$ cat src/rtl/i2c_engine_arbiter.sv
// rtl/i2c_engine_arbiter.sv - round-robin arbiter sharing one I2C byte engine between requesters
//
// Purpose: shares one I2C byte engine between NUM_REQ sequencers. Ownership is
// granted round-robin and stays locked for a whole transaction, which ends when
// the owner's step returns to 2'b00. After every owner the engine is held at
// 2'b00 for GAP_CYCLES cycles. A watchdog drops an owner whose engine shows no
// ready rising edge for TIMEOUT_CYC cycles.
//
// Ports:
//   clk            in   system clock, all logic on posedge
//   reset          in   asynchronous active-high reset
//   req_next_step  in   per-requester step, slice i = [2i+1:2i]
//   req_tx_byte    in   per-requester tx byte, slice i = [8i+7:8i]
//   req_ready      out  engine ready routed to the owner only
//   req_rx_byte    out  engine rx byte broadcast to all requesters
//   grant          out  registered one-hot owner, zero when nobody owns
//   eng_next_step  out  step to engine
//   eng_tx_byte    out  tx byte to engine
//   eng_ready      in   engine step-complete level, rising edge = step done
//   eng_rx_byte    in   byte received by engine
//   busy           out  high in GRANT and RELEASE
//   timeout_err    out  one-cycle pulse when the watchdog fires
module i2c_engine_arbiter #(
    parameter int NUM_REQ     = 2,
    parameter int GAP_CYCLES  = 4,
    parameter int TIMEOUT_CYC = 500000
) (
    input  logic                   clk,
    input  logic                   reset,
    input  logic [2*NUM_REQ-1:0]   req_next_step,
    input  logic [8*NUM_REQ-1:0]   req_tx_byte,
    output logic [NUM_REQ-1:0]     req_ready,
    output logic [7:0]             req_rx_byte,
    output logic [NUM_REQ-1:0]     grant,
    output logic [1:0]             eng_next_step,
    output logic [7:0]             eng_tx_byte,
    input  logic                   eng_ready,
    input  logic [7:0]             eng_rx_byte,
    output logic                   busy,
    output logic                   timeout_err
);

    localparam int PW = (NUM_REQ > 1) ? $clog2(NUM_REQ) : 1;
    localparam int WW = $clog2(TIMEOUT_CYC) + 1;
    localparam int GW = $clog2(GAP_CYCLES) + 1;

    typedef enum logic [1:0] {
        S_IDLE,
        S_GRANT,
        S_RELEASE
    } state_t;

    state_t            state;
    logic [PW-1:0]     rr_ptr;
    logic [WW-1:0]     wd_cnt;
    logic [GW-1:0]     gap_cnt;
    logic              ready_q;
    logic              ready_rise;

    logic [NUM_REQ-1:0] req_vec;
    logic [PW-1:0]      cand;
    logic [PW-1:0]      winner;
    logic               found;

    // Grant is one-hot, so OR-merging the granted slices is a plain mux.
    always_comb begin
        eng_next_step = 2'b00;
        eng_tx_byte   = 8'h00;
        for (int i = 0; i < NUM_REQ; i++) begin
            if (grant[i]) begin
                eng_next_step = eng_next_step | req_next_step[2*i +: 2];
                eng_tx_byte   = eng_tx_byte | req_tx_byte[8*i +: 8];
            end
        end
    end

    always_comb begin
        req_vec = '0;
        for (int i = 0; i < NUM_REQ; i++) begin
            req_vec[i] = |req_next_step[2*i +: 2];
        end
    end

    assign req_ready   = grant & {NUM_REQ{eng_ready}};
    assign req_rx_byte = eng_rx_byte;
    assign ready_rise  = eng_ready & ~ready_q;

    // Search starts one past the last winner and wraps, so the previous owner
    // is considered last.
    always_comb begin
        winner = '0;
        found  = 1'b0;
        cand   = '0;
        for (int k = 1; k <= NUM_REQ; k++) begin
            cand = PW'((int'(rr_ptr) + k) % NUM_REQ);
            if (!found && req_vec[cand]) begin
                found  = 1'b1;
                winner = cand;
            end
        end
    end

    always_ff @(posedge clk or posedge reset) begin
        if (reset) begin
            ready_q <= 1'b0;
        end else begin
            ready_q <= eng_ready;
        end
    end

    always_ff @(posedge clk or posedge reset) begin
        if (reset) begin
            state       <= S_IDLE;
            grant       <= '0;
            busy        <= 1'b0;
            timeout_err <= 1'b0;
            rr_ptr      <= PW'(NUM_REQ - 1);
            wd_cnt      <= '0;
            gap_cnt     <= '0;
        end else begin
            timeout_err <= 1'b0;
            case (state)
                S_IDLE: begin
                    wd_cnt  <= '0;
                    gap_cnt <= '0;
                    if (found) begin
                        grant  <= NUM_REQ'(1) << winner;
                        rr_ptr <= winner;
                        busy   <= 1'b1;
                        state  <= S_GRANT;
                    end
                end
                S_GRANT: begin
                    if (eng_next_step == 2'b00) begin
                        grant   <= '0;
                        gap_cnt <= '0;
                        wd_cnt  <= '0;
                        state   <= S_RELEASE;
                    end else if (wd_cnt == WW'(TIMEOUT_CYC - 1)) begin
                        grant       <= '0;
                        timeout_err <= 1'b1;
                        gap_cnt     <= '0;
                        wd_cnt      <= '0;
                        state       <= S_RELEASE;
                    end else if (ready_rise) begin
                        wd_cnt <= '0;
                    end else if (wd_cnt != {WW{1'b1}}) begin
                        wd_cnt <= wd_cnt + 1'b1;
                    end
                end
                S_RELEASE: begin
                    wd_cnt <= '0;
                    if (gap_cnt == GW'(GAP_CYCLES - 1)) begin
                        busy  <= 1'b0;
                        state <= S_IDLE;
                    end else begin
                        gap_cnt <= gap_cnt + 1'b1;
                    end
                end
                default: begin
                    grant <= '0;
                    busy  <= 1'b0;
                    state <= S_IDLE;
                end
            endcase
        end
    end

endmodule
$ cat config.mk
export PLATFORM = ihp-sg13g2
export DESIGN_NAME = i2c_engine_arbiter
export DESIGN_NICKNAME = d
export VERILOG_FILES = /design/src/rtl/i2c_engine_arbiter.sv
export SDC_FILE = /design/constraint.sdc
export NUM_CORES = 1
export LEC_CHECK = 0
export ABC_AREA = 1
export BUFFER_PORTS_ARGS = -buffer_cell sg13g2_buf_2
export CAP_MARGIN = 20
export CORE_MARGIN = 20
export CORE_UTILIZATION = 37
export DETAILED_ROUTE_END_ITERATION = 10
export GPL_TIMING_DRIVEN = 0
export PLACE_DENSITY = 0.63
export SYNTH_ARGS = -nofsm -noshare
export SYNTH_HDL_FRONTEND = slang
export SYNTH_SLANG_ARGS = --single-unit
export TNS_END_PERCENT = 20
$ cat constraint.sdc
create_clock -name clk -period 4.2 [get_ports clk]
set_clock_uncertainty 0.05 [all_clocks]
set_input_delay 0.42 -clock clk [delete_from_list [all_inputs] [get_ports clk]]
set_output_delay 0.42 -clock clk [all_outputs]
set_load 0.05 [all_outputs]
$ cat ihp-sg13g2_excerpts/config.mk
# Excerpt of ihp-sg13g2/config.mk
# The design's config.mk overrides what is set with ?=.
export DONT_USE_CELLS += \
sg13g2_lgcp_1 \
sg13g2_sighold \
sg13g2_slgcp_1 \
sg13g2_dfrbp_2
export MIN_ROUTING_LAYER    ?= Metal2
export MAX_ROUTING_LAYER    ?= Metal5
$ cat ihp-sg13g2_excerpts/tech.lef
# Excerpt of ihp-sg13g2/lef/sg13g2_tech.lef
LAYER Metal2
  TYPE ROUTING ;
  DIRECTION VERTICAL ;
  PITCH 0.48 ;
  WIDTH 0.20 ;
END Metal2
LAYER Metal3
  TYPE ROUTING ;
  DIRECTION HORIZONTAL ;
  PITCH 0.42 ;
  WIDTH 0.20 ;
END Metal3
LAYER Metal4
  TYPE ROUTING ;
  DIRECTION VERTICAL ;
  PITCH 0.48 ;
  WIDTH 0.20 ;
END Metal4
LAYER Metal5
  TYPE ROUTING ;
  DIRECTION HORIZONTAL ;
  PITCH 0.42 ;
  WIDTH 0.20 ;
END Metal5
# Excerpt of ihp-sg13g2/lef/sg13g2_stdcell.lef
SITE CoreSite
  CLASS CORE ;
  SIZE 0.48 BY 3.78 ;
END CoreSite
$ cat ihp-sg13g2_excerpts/setRC.tcl
# Excerpt of ihp-sg13g2/setRC.tcl
# kohm/um and pF/um, for estimates until the routed wires are extracted.
set_layer_rc -layer Metal2 -resistance 2.53519E-03 -capacitance 1.69121E-04
set_layer_rc -layer Metal3 -resistance 1.54329E-03 -capacitance 1.82832E-04
set_layer_rc -layer Metal4 -resistance 6.31424E-04 -capacitance 1.66454E-04
set_layer_rc -layer Metal5 -resistance 6.84051E-04 -capacitance 8.57431E-05
set_wire_rc -signal -resistance 2.07259E-03 -capacitance 1.73072E-04
set_wire_rc -clock -resistance 2.48603E-03 -capacitance 1.44812E-04
$ cat ihp-sg13g2_excerpts/cells.lib
/* An excerpt, not the whole library; the values are those that the flow read. Cells: for some kinds
   of gate, the type with the most total area after synthesis of run 1. Some cells of the worst
   setup path after synthesis of run 1 are included. Delay tables are given for some arcs of that
   path, cut to the rows and columns near its slews and loads. Other cells, attributes and tables
   are omitted. */
/* ihp-sg13g2/lib/sg13g2_stdcell_typ_1p20V_25C.lib */
library (sg13g2_stdcell_typ_1p20V_25C) {
  delay_model : table_lookup;
  capacitive_load_unit (1,pf);
  leakage_power_unit : "1pW";
  time_unit : "1ns";
  voltage_unit : "1V";
  input_threshold_pct_fall : 50;
  input_threshold_pct_rise : 50;
  nom_temperature : 25;
  nom_voltage : 1.2;
  output_threshold_pct_fall : 50;
  output_threshold_pct_rise : 50;
  slew_lower_threshold_pct_fall : 20;
  slew_lower_threshold_pct_rise : 20;
  slew_upper_threshold_pct_fall : 80;
  slew_upper_threshold_pct_rise : 80;
  operating_conditions (sg13g2_stdcell_typ_1p20V_25C) {
    process : 1;
    temperature : 25;
    voltage : 1.2;
  }
  lu_table_template (TIMING_DELAY_7x7ds1) {
    variable_1 : input_net_transition;
    variable_2 : total_output_net_capacitance;
  }
  cell (sg13g2_buf_8) {
    area : 23.5872;
    pin (X) {
      direction : "output";
      function : "A";
      timing () {
        related_pin : "A";
        timing_sense : positive_unate;
        timing_type : combinational;
        cell_rise (TIMING_DELAY_7x7ds1) {
          index_1 ("0.0186, 0.0966, 0.174");
          index_2 ("0.001, 0.1872");
          values ( \
            "0.0558704, 0.128711", \
            "0.0936785, 0.167695", \
            "0.118276, 0.194256" \
          );
        }
      }
    }
    pin (A) {
      direction : "input";
      capacitance : 0.00856578;
      rise_capacitance : 0.00870885;
      fall_capacitance : 0.00842272;
    }
  }
  cell (sg13g2_dfrbpq_1) {
    area : 48.9888;
    cell_leakage_power : 510.516;
    pin (Q) {
      direction : "output";
      function : "IQ";
    }
    pin (CLK) {
      direction : "input";
      capacitance : 0.00276968;
      rise_capacitance : 0.00296935;
      fall_capacitance : 0.00253673;
    }
    pin (D) {
      direction : "input";
      capacitance : 0.00141962;
      rise_capacitance : 0.00140953;
      fall_capacitance : 0.00142972;
    }
    pin (RESET_B) {
      direction : "input";
      capacitance : 0.00508666;
      rise_capacitance : 0.00509659;
      fall_capacitance : 0.00507838;
    }
    ff (IQ,IQN) {
      clear : "RESET_B'";
      clocked_on : "CLK";
      next_state : "D";
    }
  }
  cell (sg13g2_inv_1) {
    area : 5.4432;
    cell_leakage_power : 63.0032;
    pin (Y) {
      direction : "output";
      function : "!(A)";
      timing () {
        related_pin : "A";
        timing_sense : negative_unate;
        timing_type : combinational;
        cell_fall (TIMING_DELAY_7x7ds1) {
          index_1 ("0.0966, 0.174, 0.3294, 0.6408");
          index_2 ("0.001, 0.0234, 0.039, 0.0648");
          values ( \
            "0.0396842, 0.11785, 0.155482, 0.21366", \
            "0.0504068, 0.151895, 0.196172, 0.259858", \
            "0.0639681, 0.20284, 0.259958, 0.33725", \
            "0.0825663, 0.278092, 0.355484, 0.457674" \
          );
        }
      }
    }
    pin (A) {
      direction : "input";
      capacitance : 0.00286745;
      rise_capacitance : 0.0029192;
      fall_capacitance : 0.00281571;
    }
  }
  cell (sg13g2_nand2_1) {
    area : 7.2576;
    cell_leakage_power : 81.2456;
    pin (Y) {
      direction : "output";
      function : "!(A*B)";
    }
    pin (A) {
      direction : "input";
      capacitance : 0.00288593;
      rise_capacitance : 0.00292764;
      fall_capacitance : 0.00284422;
    }
    pin (B) {
      direction : "input";
      capacitance : 0.00297812;
      rise_capacitance : 0.00309603;
      fall_capacitance : 0.0028602;
    }
  }
  cell (sg13g2_nand2_2) {
    area : 10.8864;
    pin (Y) {
      direction : "output";
      function : "!(A*B)";
      timing () {
        related_pin : "A";
        timing_sense : negative_unate;
        timing_type : combinational;
        cell_fall (TIMING_DELAY_7x7ds1) {
          index_1 ("0.0186, 0.0966");
          index_2 ("0.001, 0.0468");
          values ( \
            "0.027759, 0.128487", \
            "0.0486642, 0.169885" \
          );
        }
      }
    }
    pin (A) {
      direction : "input";
      capacitance : 0.00559162;
      rise_capacitance : 0.00568422;
      fall_capacitance : 0.00549903;
    }
    pin (B) {
      direction : "input";
      capacitance : 0.00571313;
      rise_capacitance : 0.00595231;
      fall_capacitance : 0.00547395;
    }
  }
  cell (sg13g2_nor2_1) {
    area : 7.2576;
    pin (Y) {
      direction : "output";
      function : "!(A+B)";
      timing () {
        related_pin : "B";
        timing_sense : negative_unate;
        timing_type : combinational;
        cell_rise (TIMING_DELAY_7x7ds1) {
          index_1 ("0.0186, 0.0966");
          index_2 ("0.001, 0.0234");
          values ( \
            "0.0354437, 0.167884", \
            "0.0583183, 0.203188" \
          );
        }
      }
    }
    pin (A) {
      direction : "input";
      capacitance : 0.00304068;
      rise_capacitance : 0.00301218;
      fall_capacitance : 0.00306918;
    }
    pin (B) {
      direction : "input";
      capacitance : 0.00291906;
      rise_capacitance : 0.00299277;
      fall_capacitance : 0.00284534;
    }
  }
  cell (sg13g2_o21ai_1) {
    area : 9.072;
    cell_leakage_power : 126.64;
    pin (Y) {
      direction : "output";
      function : "!((A1+A2)*B1)";
      timing () {
        related_pin : "A1";
        timing_sense : negative_unate;
        timing_type : combinational;
        cell_fall (TIMING_DELAY_7x7ds1) {
          index_1 ("0.3294, 0.6408");
          index_2 ("0.001, 0.0234");
          values ( \
            "0.11147, 0.254549", \
            "0.137592, 0.328458" \
          );
        }
      }
    }
    pin (A1) {
      direction : "input";
      capacitance : 0.00337155;
      rise_capacitance : 0.00346418;
      fall_capacitance : 0.00327892;
    }
    pin (A2) {
      direction : "input";
      capacitance : 0.0033406;
      rise_capacitance : 0.00352754;
      fall_capacitance : 0.00315366;
    }
    pin (B1) {
      direction : "input";
      capacitance : 0.00320963;
      rise_capacitance : 0.00329962;
      fall_capacitance : 0.00311964;
    }
  }
}
* Word-level counts from Yosys, hierarchy flattened
Cells that the tools add are included.
Word-level totals: output and inout port bits 24, flip-flop bits (word level) 31, bits of input ports 31
Operators by class: shift-type cells 1, reductions and logical operators 15, bitwise logic cells 7, equality and inequality tests 10, $lt $le $gt $ge 2, muxes and demuxes 36, add/sub/neg operators 4
Operator list (count):
- two-way mux 20 bit | 4
- one-hot mux 20 bit (2 select lines) | 1
- adder 20 x 1 -> 20 bit (second input constant) | 1
- == test 20 x 19 -> 1 bit (second input constant) | 1
- inequality test 20 bit (second input constant) | 1
- two-way mux 2 bit | 9
- two-way mux 8 bit | 2
- two-way mux 1 bit | 13
- one-hot mux 2 bit (3 select lines) | 2
- AND reduction 3 bit | 4
- two-way mux 3 bit | 3
- one-hot mux 3 bit (3 select lines) | 1
- OR 8 bit | 1
- inequality test 2 bit (second input constant) | 3
- OR reduction 2 bit | 3
- inequality test 5 bit (second input constant) | 1
- logical NOT 2 bit | 2
- < comparator 1 x 2 -> 1 bit (second input constant) | 2
- AND reduction 2 bit | 2
- adder 3 x 1 -> 3 bit (second input constant) | 1
- == test 3 x 2 -> 1 bit (second input constant) | 1
- inequality test 3 bit (second input constant) | 1
- NOT 1 bit | 3
- one-hot mux 1 bit (3 select lines) | 1
- other kinds (11) | 12

* Depth between registers and ports, before layout
Gate-level depths: netlist of run 1.
depth in word-level cells 10, depth in mapped cells 13, depth with buffers taken out 12

* Least setup slack after synthesis of run 1
OpenSTA, ideal clock, no wires.
path kind reg2reg, start point register grant[1], end point register wd_cnt[1], stages on the path, launching flop included 12, data arrival time 1.846 ns, slack 2.185 ns, path buffers 1, period minus slack after synthesis 2.015 ns, cells stage by stage dfrbpq_1 -> inv_1 -> o21ai_1 -> o21ai_1 -> a21oi_1 -> inv_1 -> nor2_1 -> nand3_1 -> nand2_2 -> buf_8 -> nand2_2 -> nand2_2
On the way: cells in the longest elaborated chain, start to end 4, elaborated cells on any way between the ends 6, those cells by class 1 x eq/ne; 3 x mux; 2 x reduce/logical
Ends and longest elaborated chain:
- from (decl) | RTL line 34 | output logic [NUM_REQ-1:0] grant,
- from (signal assigned) | RTL line 127 | grant <= NUM_REQ'(1) << winner;
- two-way mux 2 bit * | RTL line 70 | if (grant[i]) begin
- named net eng_next_step[0] | RTL line 35 | output logic [1:0] eng_next_step,
- logical NOT 2 bit * | RTL line 134 | if (eng_next_step == 2'b00) begin
- inequality test 5 bit (no source line) / two-way mux 20 bit (equally long branches)
- AND reduction 2 bit (no source line) / one-hot mux 20 bit (2 select lines) (equally long branches)
- to (signal assigned) | RTL line 148 | wd_cnt <= wd_cnt + 1'b1;
- to (decl) | RTL line 55 | logic [WW-1:0] wd_cnt;
The timed path passes the listed nets; every way through them passes the cells marked *. A chain may end at the register's enable or synchronous reset.

* Worst setup path after layout of run 1
start point register wd_cnt[0], end point register wd_cnt[1]
On the way: cells in the longest elaborated chain, start to end 6, elaborated cells on any way between the ends 10, those cells by class 1 x add/sub; 3 x eq/ne; 5 x mux; 1 x reduce/logical
Ends and longest elaborated chain:
- adder 20 x 1 -> 20 bit | RTL line 148
- two-way mux 20 bit | RTL line 147 | end else if (wd_cnt != {WW{1'b1}}) begin
- two-way mux 20 bit | RTL line 145 | end else if (ready_rise) begin
- two-way mux 20 bit | RTL line 139 | end else if (wd_cnt == WW'(TIMEOUT_CYC - 1)) begin
- two-way mux 20 bit | RTL line 134
- one-hot mux 20 bit (2 select lines) | RTL line 122 | case (state)
Parallel ways exist; a longest one is shown, timed or not. The select of a mux whose other input is x is not followed.

* Use of the excerpt's cells after synthesis of run 1
Cells by type:
- dfrbpq_1 | count 31, area of all instances 1518.7 um2
- nand2_1 | count 52, area of all instances 377.4 um2
- inv_1 | count 48, area of all instances 261.3 um2
- nand2_2 | count 22, area of all instances 239.5 um2
- o21ai_1 | count 16, area of all instances 145.2 um2
- nor2_1 | count 17, area of all instances 123.4 um2
- buf_8 | count 1, area of all instances 23.6 um2
- types not in the excerpt (13) | count 63, area of all instances 607.7 um2
- total | count 250, area of all instances 3296.7 um2

* Worst setup path after synthesis of run 1, arc by arc
OpenSTA, ideal clock, no wires.
Launch: path kind reg2reg, clock arrival at the launching flip-flop 0.0000 ns
Arcs:
- dfrbpq_1 | pins CLK -> Q, transitions rise -> rise, input slew 0.0000 ns, fanout 4, load 0.0592 pF, arc delay 0.3119 ns
- inv_1 | pins A -> Y, transitions rise -> fall, input slew 0.2464 ns, fanout 10, load 0.0328 pF, arc delay 0.2059 ns
- o21ai_1 | pins A1 -> Y, transitions fall -> rise, input slew 0.1512 ns, fanout 2, load 0.0535 pF, arc delay 0.4830 ns
- o21ai_1 | pins A1 -> Y, transitions rise -> fall, input slew 0.5486 ns, fanout 3, load 0.0081 pF, arc delay 0.1858 ns
- a21oi_1 | pins B1 -> Y, transitions fall -> rise, input slew 0.1310 ns, fanout 4, load 0.0109 pF, arc delay 0.1448 ns
- inv_1 | pins A -> Y, transitions rise -> fall, input slew 0.1300 ns, fanout 3, load 0.0088 pF, arc delay 0.0750 ns
- nor2_1 | pins B -> Y, transitions fall -> rise, input slew 0.0533 ns, fanout 1, load 0.0031 pF, arc delay 0.0586 ns
- nand3_1 | pins C -> Y, transitions rise -> fall, input slew 0.0510 ns, fanout 1, load 0.0055 pF, arc delay 0.0955 ns
- nand2_2 | pins A -> Y, transitions fall -> rise, input slew 0.0878 ns, fanout 10, load 0.0351 pF, arc delay 0.1021 ns
- buf_8 | pins A -> X, transitions rise -> rise, input slew 0.0918 ns, fanout 10, load 0.0568 pF, arc delay 0.1136 ns
- nand2_2 | pins A -> Y, transitions rise -> fall, input slew 0.0441 ns, fanout 1, load 0.0055 pF, arc delay 0.0452 ns
- nand2_2 | pins A -> Y, transitions fall -> rise, input slew 0.0338 ns, fanout 1, load 0.0014 pF, arc delay 0.0247 ns
End of the path: data arrival time 1.8458 ns, data required time 4.0310 ns, slack 2.1852 ns

==> results list, run 1 <==
- For this run, the top clock speed supported by timing is about 390 MHz.
* Area of the placeable core: roughly 0.0085 mm2
* Antenna cells: 0
- Horizontal extent of the die: 134 um
- Setup repair after global routing left no endpoint under its margin.
* Placer Congestion: 0.560
* Count of H-tree levels built during CTS: 3
- The area growth from synthesis to layout is 19.0%.
- Once placement completed, the tool counted placed cells totaling between 300 and 400.
- CTS tree: done
- The top cell type by area accounts for ~46% of the synthesized area.
- The die covers roughly 0.018 mm2.
- In this run the core area contains 24 standard-cell rows.
* Post-layout min period: approximately 2.6 ns
- For this run, the slowest stage of the critical path takes roughly 0.24 ns.
- Clock network latency to the later pin of the worst-skew pair: about 0.22 ns
* Quantity of gates resized following cts: 0
- Summing all placed instances gives a cell area of about 0.0038 mm2.
- The number of global-route vias before repair came to between 1500 and 2000.
- Entering global routing, the biggest net connects 9 pins.
- Top-Level Pins: 55
- Average cell area after synthesis: ~13 um2
- Vias post-DR: roughly 1600
* Global-route wire length before repair: 9880 um
- Total iterations of the first detailed-routing run: 4
- In this run, synthesis produced a sequential element count of 31.
- Cell area after technology mapping: 0.00330 mm2
- Result of the run: completed
- In the detailed route, the total length drawn on Metal4 is between 100 and 150 um.
- The final critical path takes up approximately three fifths of the cycle.
- Endpoint required time on the critical path: roughly 4.3 ns
* Launch point of the worst path: wd_cnt[0]
- Routed Wire Length: 6280 um
- In this design, the largest share of critical-path delay is due to simple AND/OR/NAND/NOR gates.
- Data arrives at the worst endpoint at between 2 and 3 ns.
- After global routing the overflow that remains totals 0.
* Final number of max-transition violations: 0
- Summed over all cells, the static leakage comes to around 310 nW.
- Buffers placed on the I/O ports in this run total 46.
- Hold WS: 0.226 ns
* Number of instances in the synthesized netlist: 250
* Hold-fix buffers, CTS: 0
* Power per cell area: 230 mW/mm2
- Pins over their fanout limit: 0
- DR WL/cell: 19.9 um
- Crit end category: flip-flop
- Drt drc: 0
- IR analysis of the VDD net gives a maximum drop of about 2.5 mV.
* WL Metal3: approximately 2700 um
- Number of synthesis warnings: 1
- After clock tree synthesis, the clock-pin slew on the worst setup and hold paths is 0.04 ns.
* Routed length on Metal2: roughly 3400 um
- Routed vias/inst: just over 5
* Ordered list of cells on the worst path: nand2_2 > nor3_2 > nand4_1 > nor3_2 > nand3_1 > nor3_2 > nand3_1 > nor3_2 > nand3_1 > nand2_2 > buf_1 > buf_8 > buf_1 > nand2_2 > nand2_2
- Initial Util: between 30% and 40%
- Summing all non-filler instances in the final layout gives an area of 0.00392 mm2.
* Buffering stage count on the worst path with inverters included: 3
* Post-route ant nets: 0
* Number of clock sinks: 31
* Hold wc startpoint: gap_cnt[2]
- The slowest stage of the critical path belongs to the cell sg13g2_nand4_1.
- Max-cap violations in this run came to 0.
- The detailed router finished its first iteration with slightly above 50 violations.
- Tap cell count: 0
- Synthesized netlist net count: around 280
- In this run the worst hold path is classified as reg -> reg.
- In this run the critical register-to-register path is launched from wd_cnt[0].
- Max clock buf depth: 2
* Hold violation total from the final report: 0
- Overall routing resource usage: under 10%
- Post-CTS timing repair inserted 0 buffers for setup.
- CTS Root Buffer Type: sg13g2_buf_4
* Total clock buffers created by CTS: 9
- STA classifies the critical path startpoint as a flip-flop.
- At the pin with the least slew margin, the transition time is 0.248 ns.
* Cell types with the largest area share after synthesis: sg13g2_dfrbpq_1 46%, sg13g2_nand2_1 11%, sg13g2_inv_1 7.9%
* Final cell count without fillers: about 320
- After routing, the total negative slack on setup checks comes to 0 ns.
- Detailed placement finished with a half-perimeter wire length of ~5000 um.
- Die height: ~130 um
* Maximum fanout encountered on the critical timing path: 8
* Proportion of synthesized chip area in sequential cells: around 46%
* Number of nets in the layout: 348
- # setup viols final: 0
- Number of antenna violations at the first check in global routing: 0
- After synthesis, the netlist uses 20 different library cells.
- The worst setup path is of the reg -> reg kind.
- Measured against its own limit, the worst slew margin works out to about nine tenths.
- Synth area leader: sg13g2_dfrbpq_1
* Fraction of layout cells with a size suffix above 1: between 20% and 30%
==> worst register-to-register path: cells and delay by family, from the launching register on <==
family / cells / stage delay, ns
buffers and inverters: 3 / 0.55
DFF: 1 / 0.21
and+or+nand+nor: 12 / 1.64
==> flip-flops by register name, summed over array words and instances (netlist names) <==
signal and flops:
busy 1, gap_cnt 3, grant 2, ready_q 1, rr_ptr 1, state 2, timeout_err 1, wd_cnt 20
==> synth_stat cells <==
master	count
sg13g2_nand2_1	52
sg13g2_inv_1	48
sg13g2_dfrbpq_1	31
sg13g2_nand2_2	22
sg13g2_nand3_1	20
sg13g2_nor2_1	17
sg13g2_o21ai_1	16
sg13g2_buf_1	11
sg13g2_nand2b_1	9
sg13g2_a21oi_1	6
sg13g2_nor3_2	4
sg13g2_nand4_1	3
sg13g2_nor4_1	3
sg13g2_a22oi_1	2
sg13g2_a21o_1	1
sg13g2_and2_1	1
sg13g2_buf_8	1
sg13g2_nand3b_1	1
sg13g2_nor2b_1	1
sg13g2_xnor2_1	1
==> path summary, 6_finish.rpt <==
kind | endpoint | slack, ns | cells after the start
worst max-delay path | wd_cnt[1] | 1.62 | 15
worst min-delay path | gap_cnt[2] | 0.23 | 1
worst max register to register | wd_cnt[1] | 1.62 | 15
worst min register to register | gap_cnt[2] | 0.23 | 1
max in group asynchronous | wd_cnt[15] | 3.31 | 4
min in group asynchronous | wd_cnt[6] | 0.48 | 3
==> report_power, final <==
group	internal (mW)	total (mW)	switching, mW
Sequential	0.451	0.467	0.0157
Combinational	0.0838	0.286	0.202
Clock	0.0789	0.148	0.0690
Total	0.614	0.901	0.287
==> metrics by stage <==
stage          worst slack [ns]  util [%]  total power [mW]
2_1_floorplan              2.19         -             0.672
3_3_place_gp               2.05      43.5             0.751
3_5_place_dp               1.63      44.4             0.761
4_1_cts                    1.60      46.0             0.912
5_1_grt                    1.37      46.0             0.948
6_report                   1.62      46.0             0.901
==> layout by cell type, fill, tap and decap left out, types with 2 or more instances in the layout <==
master,count
sg13g2_nor2_1,17
sg13g2_buf_4,9
sg13g2_nand3_1,20
sg13g2_nand2b_1,9
sg13g2_a22oi_1,2
sg13g2_buf_2,46
sg13g2_a21oi_1,6
sg13g2_nand2_1,52
sg13g2_dfrbpq_1,31
sg13g2_nor4_1,3
sg13g2_buf_1,21
sg13g2_inv_1,49
sg13g2_nand2_2,22
sg13g2_nand4_1,3
sg13g2_nor3_2,4
sg13g2_o21ai_1,16
==> cell type report <==
type | instances | area, um2
clock inverter | 1 | 5.44
fill | 535 | 4610
timing repair buffer | 56 | 490
clock buffer | 9 | 131
inverter | 48 | 261
buffer | 12 | 103
multi-input combinational | 159 | 1410
sequential | 31 | 1520
==> cells by family (layout without fill, tap and decap cells) <==
kind of cell	after synthesis	count (layout)	share of synthesized area [%]
AOI/OAI and AO/OA	25	25	7.10
and+or+nand+nor	133	133	35.3
xor gates and xnor gates	1	1	0.440
DFF	31	31	46.1
buffers and inverters	60	126	11.1
==> per-layer routing <==
metal / global-route usage (%) / vias to the layer above / part of all wire, %
Metal4: 0 / 0 / 2.1
Metal5: 0 / - / 0
Metal3: 8.56 / 23 / 43
Metal2: 12.3 / 687 / 55
Metal1: - / 925 / -
Note: power is estimated with default switching activity, not from simulation.
==> inputs of run 2 (changes only) <==
- PLACE_DENSITY: 0.63 -> 0.65
- clock period: 4.2 -> 2.3 ns (I/O delays scaled with it)
==> results list, run 2 (synthesized netlist as in run 1, its figures left out) <==
- Number of flip-flops under the largest register name: 20 (unchanged)
- Worst R2R Path Depth: 15 (unchanged)
* Power per cell area: 412 mW/mm2 (+79%)
- Termination of the worst setup path: wd_cnt[4]
* Standard cell with the maximum stage delay on the critical path: sg13g2_dfrbpq_1
- The fraction of the core area covered by cells at the end of the flow came to 47.3% (+1.3 points).
- Drt drc: 0 (unchanged)
- The pin slew with the least headroom to its limit is 0.233 ns (-0.0141 ns).
- Synth-to-Final Area Change: 22.3%
- Sequential cell area: 0.00152 mm2 (unchanged)
- Port Buf Inserts: 46 (unchanged)
- The HPWL after detailed placement was 5080 um (+0.94%).
- The max-capacitance violation count came to 0 (unchanged).
- Reg-to-reg critical path startpoint: wd_cnt[1]
- Total clock buffers created by CTS: 9 (unchanged)
- Crit-path max cell delay: 0.22 ns (-0.02 ns)
- Global-route wire length before repair: 9940 um (+0.66%)
- The total power came to 1.66 mW (+85%).
- Top-Level Pins: 55 (unchanged)
- The quantity of hold-fixing buffers added after cts is 0 (unchanged).
- Largest voltage drop on the vdd net: 3.36 mV (+33%)
- PnR worst setup slack: 0.222 ns (-1.40 ns)
- Post-layout min period: 2.08 ns (-0.501 ns)
- RSZ-0062 raised after global routing: false
* Post-route ant nets: 0 (unchanged)
- Antenna cells: 0 (unchanged)
* Placer Congestion: 0.568 (+1.6%)
- Routed vias/inst: 5.20 (+0.53%)
- The critical path data required time is 2.35 ns (-1.90 ns).
- Area of the placeable core: 0.00853 mm2 (unchanged)
- Buffering stage count on the worst path with inverters included: 3 (unchanged)
- The cell family contributing the most delay on the critical path is simple AND/OR/NAND/NOR gates.
- The signal on the critical path passes through nand2_2 > nor3_2 > nand4_1 > nor3_2 > nand3_1 > nor3_2 > nand3_1 > nor3_2 > nand3_1 > nand2_2 > buf_8 > buf_8 > buf_4 > nand2_2 > nand2_2.
- Registers with the highest flip-flop counts: wd_cnt x20, gap_cnt x3
* Leakage: 300 nW (-2.4%)
- Maximum fanout encountered on the critical timing path: 8 (unchanged)
* Hold wc startpoint: eng_ready
* Register with the highest flop count: wd_cnt
- Pins over their fanout limit: 0 (unchanged)
- The headroom to the max-slew limit is 90.7% (+0.56 points).
- Crit end category: flip-flop
* Data arrival at the endpoint of the critical path: 2.13 ns (-0.50 ns)
* Vias post-DR: 1706 (+4.3%)
* Pin count of the biggest net entering global routing: 9 (unchanged)
- Result of the run: completed
- Launch point of the worst path: wd_cnt[1]
* Register clock-pin slew on the reported worst setup and hold paths: 0.04 ns (about the same)
- DR WL/cell: 19.8 um (-0.23%)
- The top cell types in the final layout, fill and taps aside, are 52 x sg13g2_nand2_1, 49 x sg13g2_inv_1, 46 x sg13g2_buf_2.
* Tap cell count: 0 (unchanged)
- The layout filler cell count was 535 (unchanged).
* Die height: 134 um (unchanged)
- The overall fraction of global-route tracks in use is 5.11% (-0.0057 points).
* Worst reg2reg setup slack: 0.22 ns (-1.40 ns)
- Leaving out fill and tap cells, the most frequent cell in the layout is sg13g2_nand2_1.
* Die area: 0.0181 mm2 (unchanged)
- The worst setup path is of the reg -> reg kind.
- Total iterations of the first detailed-routing run: 4 (unchanged)
- The number of global-route vias before repair came to 1685 (+1.4%).
- The endpoint identified for the worst register-to-register timing path is wd_cnt[4].
- The timing-limited maximum frequency was 481 MHz (+24%).
* Count of H-tree levels built during CTS: 3 (unchanged)
- Final number of max-transition violations: 0 (unchanged)
- TritonCTS built the clock tree.
* Launching element type of the critical path: flip-flop
- The final wirelength was 6500 um (+3.6%).
- Initial drt markers: 67 (+31%)
- The starting density of the core came to 38.6% (unchanged).
- The final number of hold-violating endpoints came to 0 (unchanged).
* CTS Root Buffer Type: sg13g2_buf_4
* Fraction of layout cells with a size suffix above 1: 25.6% (-0.34 points)
* Tcrit/Tclk final: 90.3% (+29 points)
- In this run the worst hold path is classified as in -> reg.
- The leftover overflow at the end of global routing came to 0 (unchanged).
- The number of buffers on the longest clock path came to 2 (unchanged).
- The number of nets at the end of the flow came to 360 (+3.4%).
* Cell depth of the worst min-delay path: 1 (unchanged)
* Clock network latency to the later pin of the worst-skew pair: 0.22 ns (about the same)
- The total stage count of the critical path is 15 (unchanged).
- Floorplan row count: 24 (unchanged)
- The number of antenna violations at the first check in global routing came to 0 (unchanged).
- # setup viols final: 0 (unchanged)
- Worst slack, placed: -0.283 ns (-1.91 ns)
- Horizontal extent of the die: 134 um (unchanged)
* Number of clock sinks: 31 (unchanged)
* Total area of multi-input combinational cells: 0.00141 mm2 (unchanged)
[run 2: cell types whose count changed in the layout (fill, tap and decap cells not counted)]
cell          before  now
sg13g2_buf_4       9   10
sg13g2_buf_8       1    2
sg13g2_buf_1      21   31
[run 2: per-layer routing]
metal / GRT usage [%] / wire, um
Metal2: 12.9 / 3610
Metal3: 8.16 / 2800
Metal4: 0 / 68
Metal5: 0 / 14
[run 2: layout make-up]
cell class                      instances  area share (%)
Sequential cell                        31            37.7
Clock inverter                          1           0.135
Buffer                                 12            2.56
Timing Repair Buffer                   68            14.9
Multi-Input combinational cell        159            35.0
Clock buffer                            9            3.24
Inverter                               48            6.48
[run 2: power breakdown]
group          internal (mW)  switching [mW]
logic                  0.169           0.373
registers              0.824          0.0275
clock network          0.144           0.125
total                   1.14           0.526
[run 2: worst min path at each step]
stage and to:
2_1_floorplan gap_cnt[2], 3_3_place_gp gap_cnt[2], 3_5_place_dp gap_cnt[2], 4_1_cts ready_q, 5_1_grt ready_q, 6_report ready_q
[run 2: what timing repair did]
action                     in CTS  in global routing
gates resized for setup         2                  3
setup buffers                   2                 10
setup endpoints to repair      10                 10
hold endpoints to repair        0                  0
pin swaps                       2                  8
[run 2: stage by stage]
stage / instance area (um2) / std cells / setup TNS [ns] / hold slack [ns]
6_report: 4030 / 328 / 0 / 0.0698
3_3_place_gp: 3710 / 296 / 0 / 0.217
3_5_place_dp: 3790 / 306 / -2.21 / 0.222
2_1_floorplan: 3300 / 250 / 0 / 0.208
4_1_cts: 3940 / 318 / 0 / 0.0597
5_1_grt: 4030 / 328 / 0 / 0.0486
==> inputs of run 3 (changes only) <==
- CORE_UTILIZATION: 37 -> 48
- PLACE_DENSITY: 0.65 -> 0.8
- REMOVE_ABC_BUFFERS: default -> 1
==> results list, run 3 (synthesized netlist as in run 1, its figures left out) <==
* Result of the run: completed
- The overall fraction of global-route tracks in use came to 6.00% (+0.90 points).
- The number of placed cells counting well taps came to 289 (-5.6%).
* Hold wc startpoint: eng_ready
- The internal power of the cells was 1.11 mW (-2.3%).
* Drt drc: 0 (unchanged)
- Crit end category: flip-flop
- Hold violation total from the final report: 0 (unchanged)
- Setup Total Neg Slack: 0 ns (unchanged)
- Total iterations of the first detailed-routing run: 4 (unchanged)
* Reg-to-reg critical path startpoint: wd_cnt[1]
- Transition at the pin with the smallest max-transition slack: 0.241 ns (+0.00802 ns)
- The worst setup path is launched from a flip-flop.
* Power per cell area: 426 mW/mm2 (+3.4%)
- The maximum number of pins on one net before global-route repair was 9 (unchanged).
- Count of H-tree levels built during CTS: 3 (unchanged)
- The count of input and output buffers came to 38 (-17%).
* Pins over their fanout limit: 0 (unchanged)
- Upper clock frequency limit: 486 MHz (+1.0%)
- The post-place setup slack came to -0.152 ns (+0.131 ns).
* Reg-to-reg critical path endpoint: wd_cnt[3]
- Horizontal extent of the die: 123 um (-8.6%)
- The worst-case vdd ir drop is 11.8 mV (+250%).
* Number of flip-flops under the largest register name: 20 (unchanged)
- Worst R2R Path Depth: 13 (-2)
- Vias post-DR: 1646 (-3.5%)
* Top-Level Pins: 55 (unchanged)
- The number of antenna violations at the first check in global routing came to 0 (unchanged).
- The part of the power in combinational logic came to 31.3% (-1.3 points).
* Data arrival at the endpoint of the critical path: 2.11 ns (-0.02 ns)
- In the layout the commonest cells are 52 x sg13g2_nand2_1, 49 x sg13g2_inv_1, 38 x sg13g2_buf_2.
* Register with the highest flop count: wd_cnt
- The average wire per cell in the routed design is 20.4 um (+3.2%).
- Worst reg2reg setup slack: 0.24 ns (+0.02 ns)
- Final number of max-transition violations: 0 (unchanged)
- The total power is 1.62 mW (-2.5%).
* Endpoint required time on the critical path: 2.35 ns (about the same)
- Total clock buffers created by CTS: 9 (unchanged)
- Cell depth of the worst min-delay path: 1 (unchanged)
- The weighted congestion reported at the end of routability-driven placement was 0.474 (-17%).
- Routed vias/inst: 5.45 (+4.8%)
- Sequential Power Share: 52.4% (+1.2 points)
- Registers with the highest flip-flop counts: wd_cnt x20, gap_cnt x3
- The portion of the clock cycle consumed by the worst path in the final layout is 89.4% (-0.93 points).
* Post-route ant nets: 0 (unchanged)
* Die height: 123 um (-8.6%)
- The floorplan die area was 0.0151 mm2 (-16%).
- In this run the worst setup path begins at wd_cnt[1].
- The fraction of power spent switching nets was 31.5% (-0.10 points).
- Number of clock sinks: 31 (unchanged)
- The critical path in this run is classified as reg -> reg.
- The initial detailed-routing violation count was 102 (+52%).
* Maximum fanout encountered on the critical timing path: 8 (unchanged)
- The number of setup violations in the final report was 0 (unchanged).
- The number of rows created at floorplan came to 21 (-13%).
- The leftover overflow at the end of global routing came to 0 (unchanged).
- Worst hold-check path type: in -> reg
* CTS Root Buffer Type: sg13g2_buf_4
* Max-cap viol count: 0 (unchanged)
* Hold-fix buffers, CTS: 0 (unchanged)
- Relative to the synthesized area, the layout overhead comes to 15.4%.
* CTS tree: done
* Detail Placement HPWL: 4890 um (-3.7%)
* Fraction of layout cells with a size suffix above 1: 24.8% (-0.78 points)
- Antenna cells: 0 (unchanged)
* Hold WS: 0.0706 ns (+0.000856 ns)
- The final critical-path required period came to 2.06 ns (-0.0215 ns).
- The slack of the critical path came to 0.244 ns (+0.0215 ns).
- The clock insertion delay at the later pin of the skew report came to 0.22 ns (about the same).
- Number of nets in the layout: 334 (-7.2%)
* Terminating pin of the worst hold path: ready_q
- Area of the placeable core: 0.00655 mm2 (-23%)
- The number of global-route vias before repair is 1684 (-0.059%).
- The leakage power of the design was 185 nW (-38%).
* RSZ-0062 raised after global routing: false
* Initial Util: 50.3% (+12 points)
- The number of tap instances is 0 (unchanged).
- The final wirelength came to 6170 um (-5.0%).
- The power share of the clock group is 16.4% (+0.2 points).
* Register clock-pin slew on the reported worst setup and hold paths: 0.04 ns (about the same)
* Global-route wire length before repair: 10200 um (+2.2%)
- Leaving out fill and tap cells, the most frequent cell in the layout is sg13g2_nand2_1.
* Final cell count without fillers: 302 (-7.9%)
- Net Sw Power: 0.511 mW (-2.8%)
- Max clock buf depth: 2 (unchanged)
- The headroom to the max-slew limit was 90.4% (-0.32 points).
run 3: worst max-delay path: stages, from the launching register on:
cell	delay, ns
sg13g2_dfrbpq_1	0.21
sg13g2_nand2_2	0.09
sg13g2_nor3_2	0.13
sg13g2_nand4_1	0.18
sg13g2_nor3_2	0.13
sg13g2_nand3_1	0.19
sg13g2_nor3_2	0.15
sg13g2_nand3_1	0.15
sg13g2_nor3_2	0.18
sg13g2_nand3_1	0.12
sg13g2_nand2_2	0.11
sg13g2_buf_4	0.16
sg13g2_nand2_2	0.06
sg13g2_nand2_2	0.03
run 3: final cells by class:
class                   instances  area, um2
fillers                       384       2750
flip-flops and latches         31       1520
multi-input cells             159       1410
repair buffers                 54        475
inverters                      48        261
clock buffers                   9        131
clock inverters                 1       5.44
run 3: worst max-delay path by stage:
| stage | end | slack, ns |
|---|---|---|
| 2_1_floorplan | wd_cnt[12] | 0.06 |
| 3_3_place_gp | wd_cnt[12] | 0.16 |
| 3_5_place_dp | wd_cnt[3] | -0.15 |
| 4_1_cts | wd_cnt[14] | 0.01 |
| 5_1_grt | wd_cnt[12] | 0.04 |
| 6_report | wd_cnt[3] | 0.24 |
run 3: per-stage QoR:
step / area (um2) / util (%)
floorplan: 3190 / -
global placement: 3540 / 54.0
detailed placement: 3630 / 55.4
CTS: 3780 / 57.6
global route: 3800 / 58.1
finish: 3800 / 58.1
run 3: power groups by stage:
stage	combinational, mW	sequential (mW)	clock [mW]
floorplan	0.302	0.891	0
global placement	0.459	0.869	0
detailed placement	0.498	0.858	0
CTS	0.506	0.850	0.275
global route	0.555	0.855	0.296
finish	0.507	0.850	0.265
run 3: per-layer routing:
layer | wire length (um) | track usage (%)
Metal5 | 0 | 0
Metal2 | 3810 | 17.2
Metal3 | 2190 | 8.03
Metal4 | 168 | 0
run 3: timing repair:
item,in CTS,in global routing
setup endpoints to repair,16,16
setup buffers,1,3
hold endpoints to repair,0,0
gates resized for setup,1,3
pin swaps,1,4
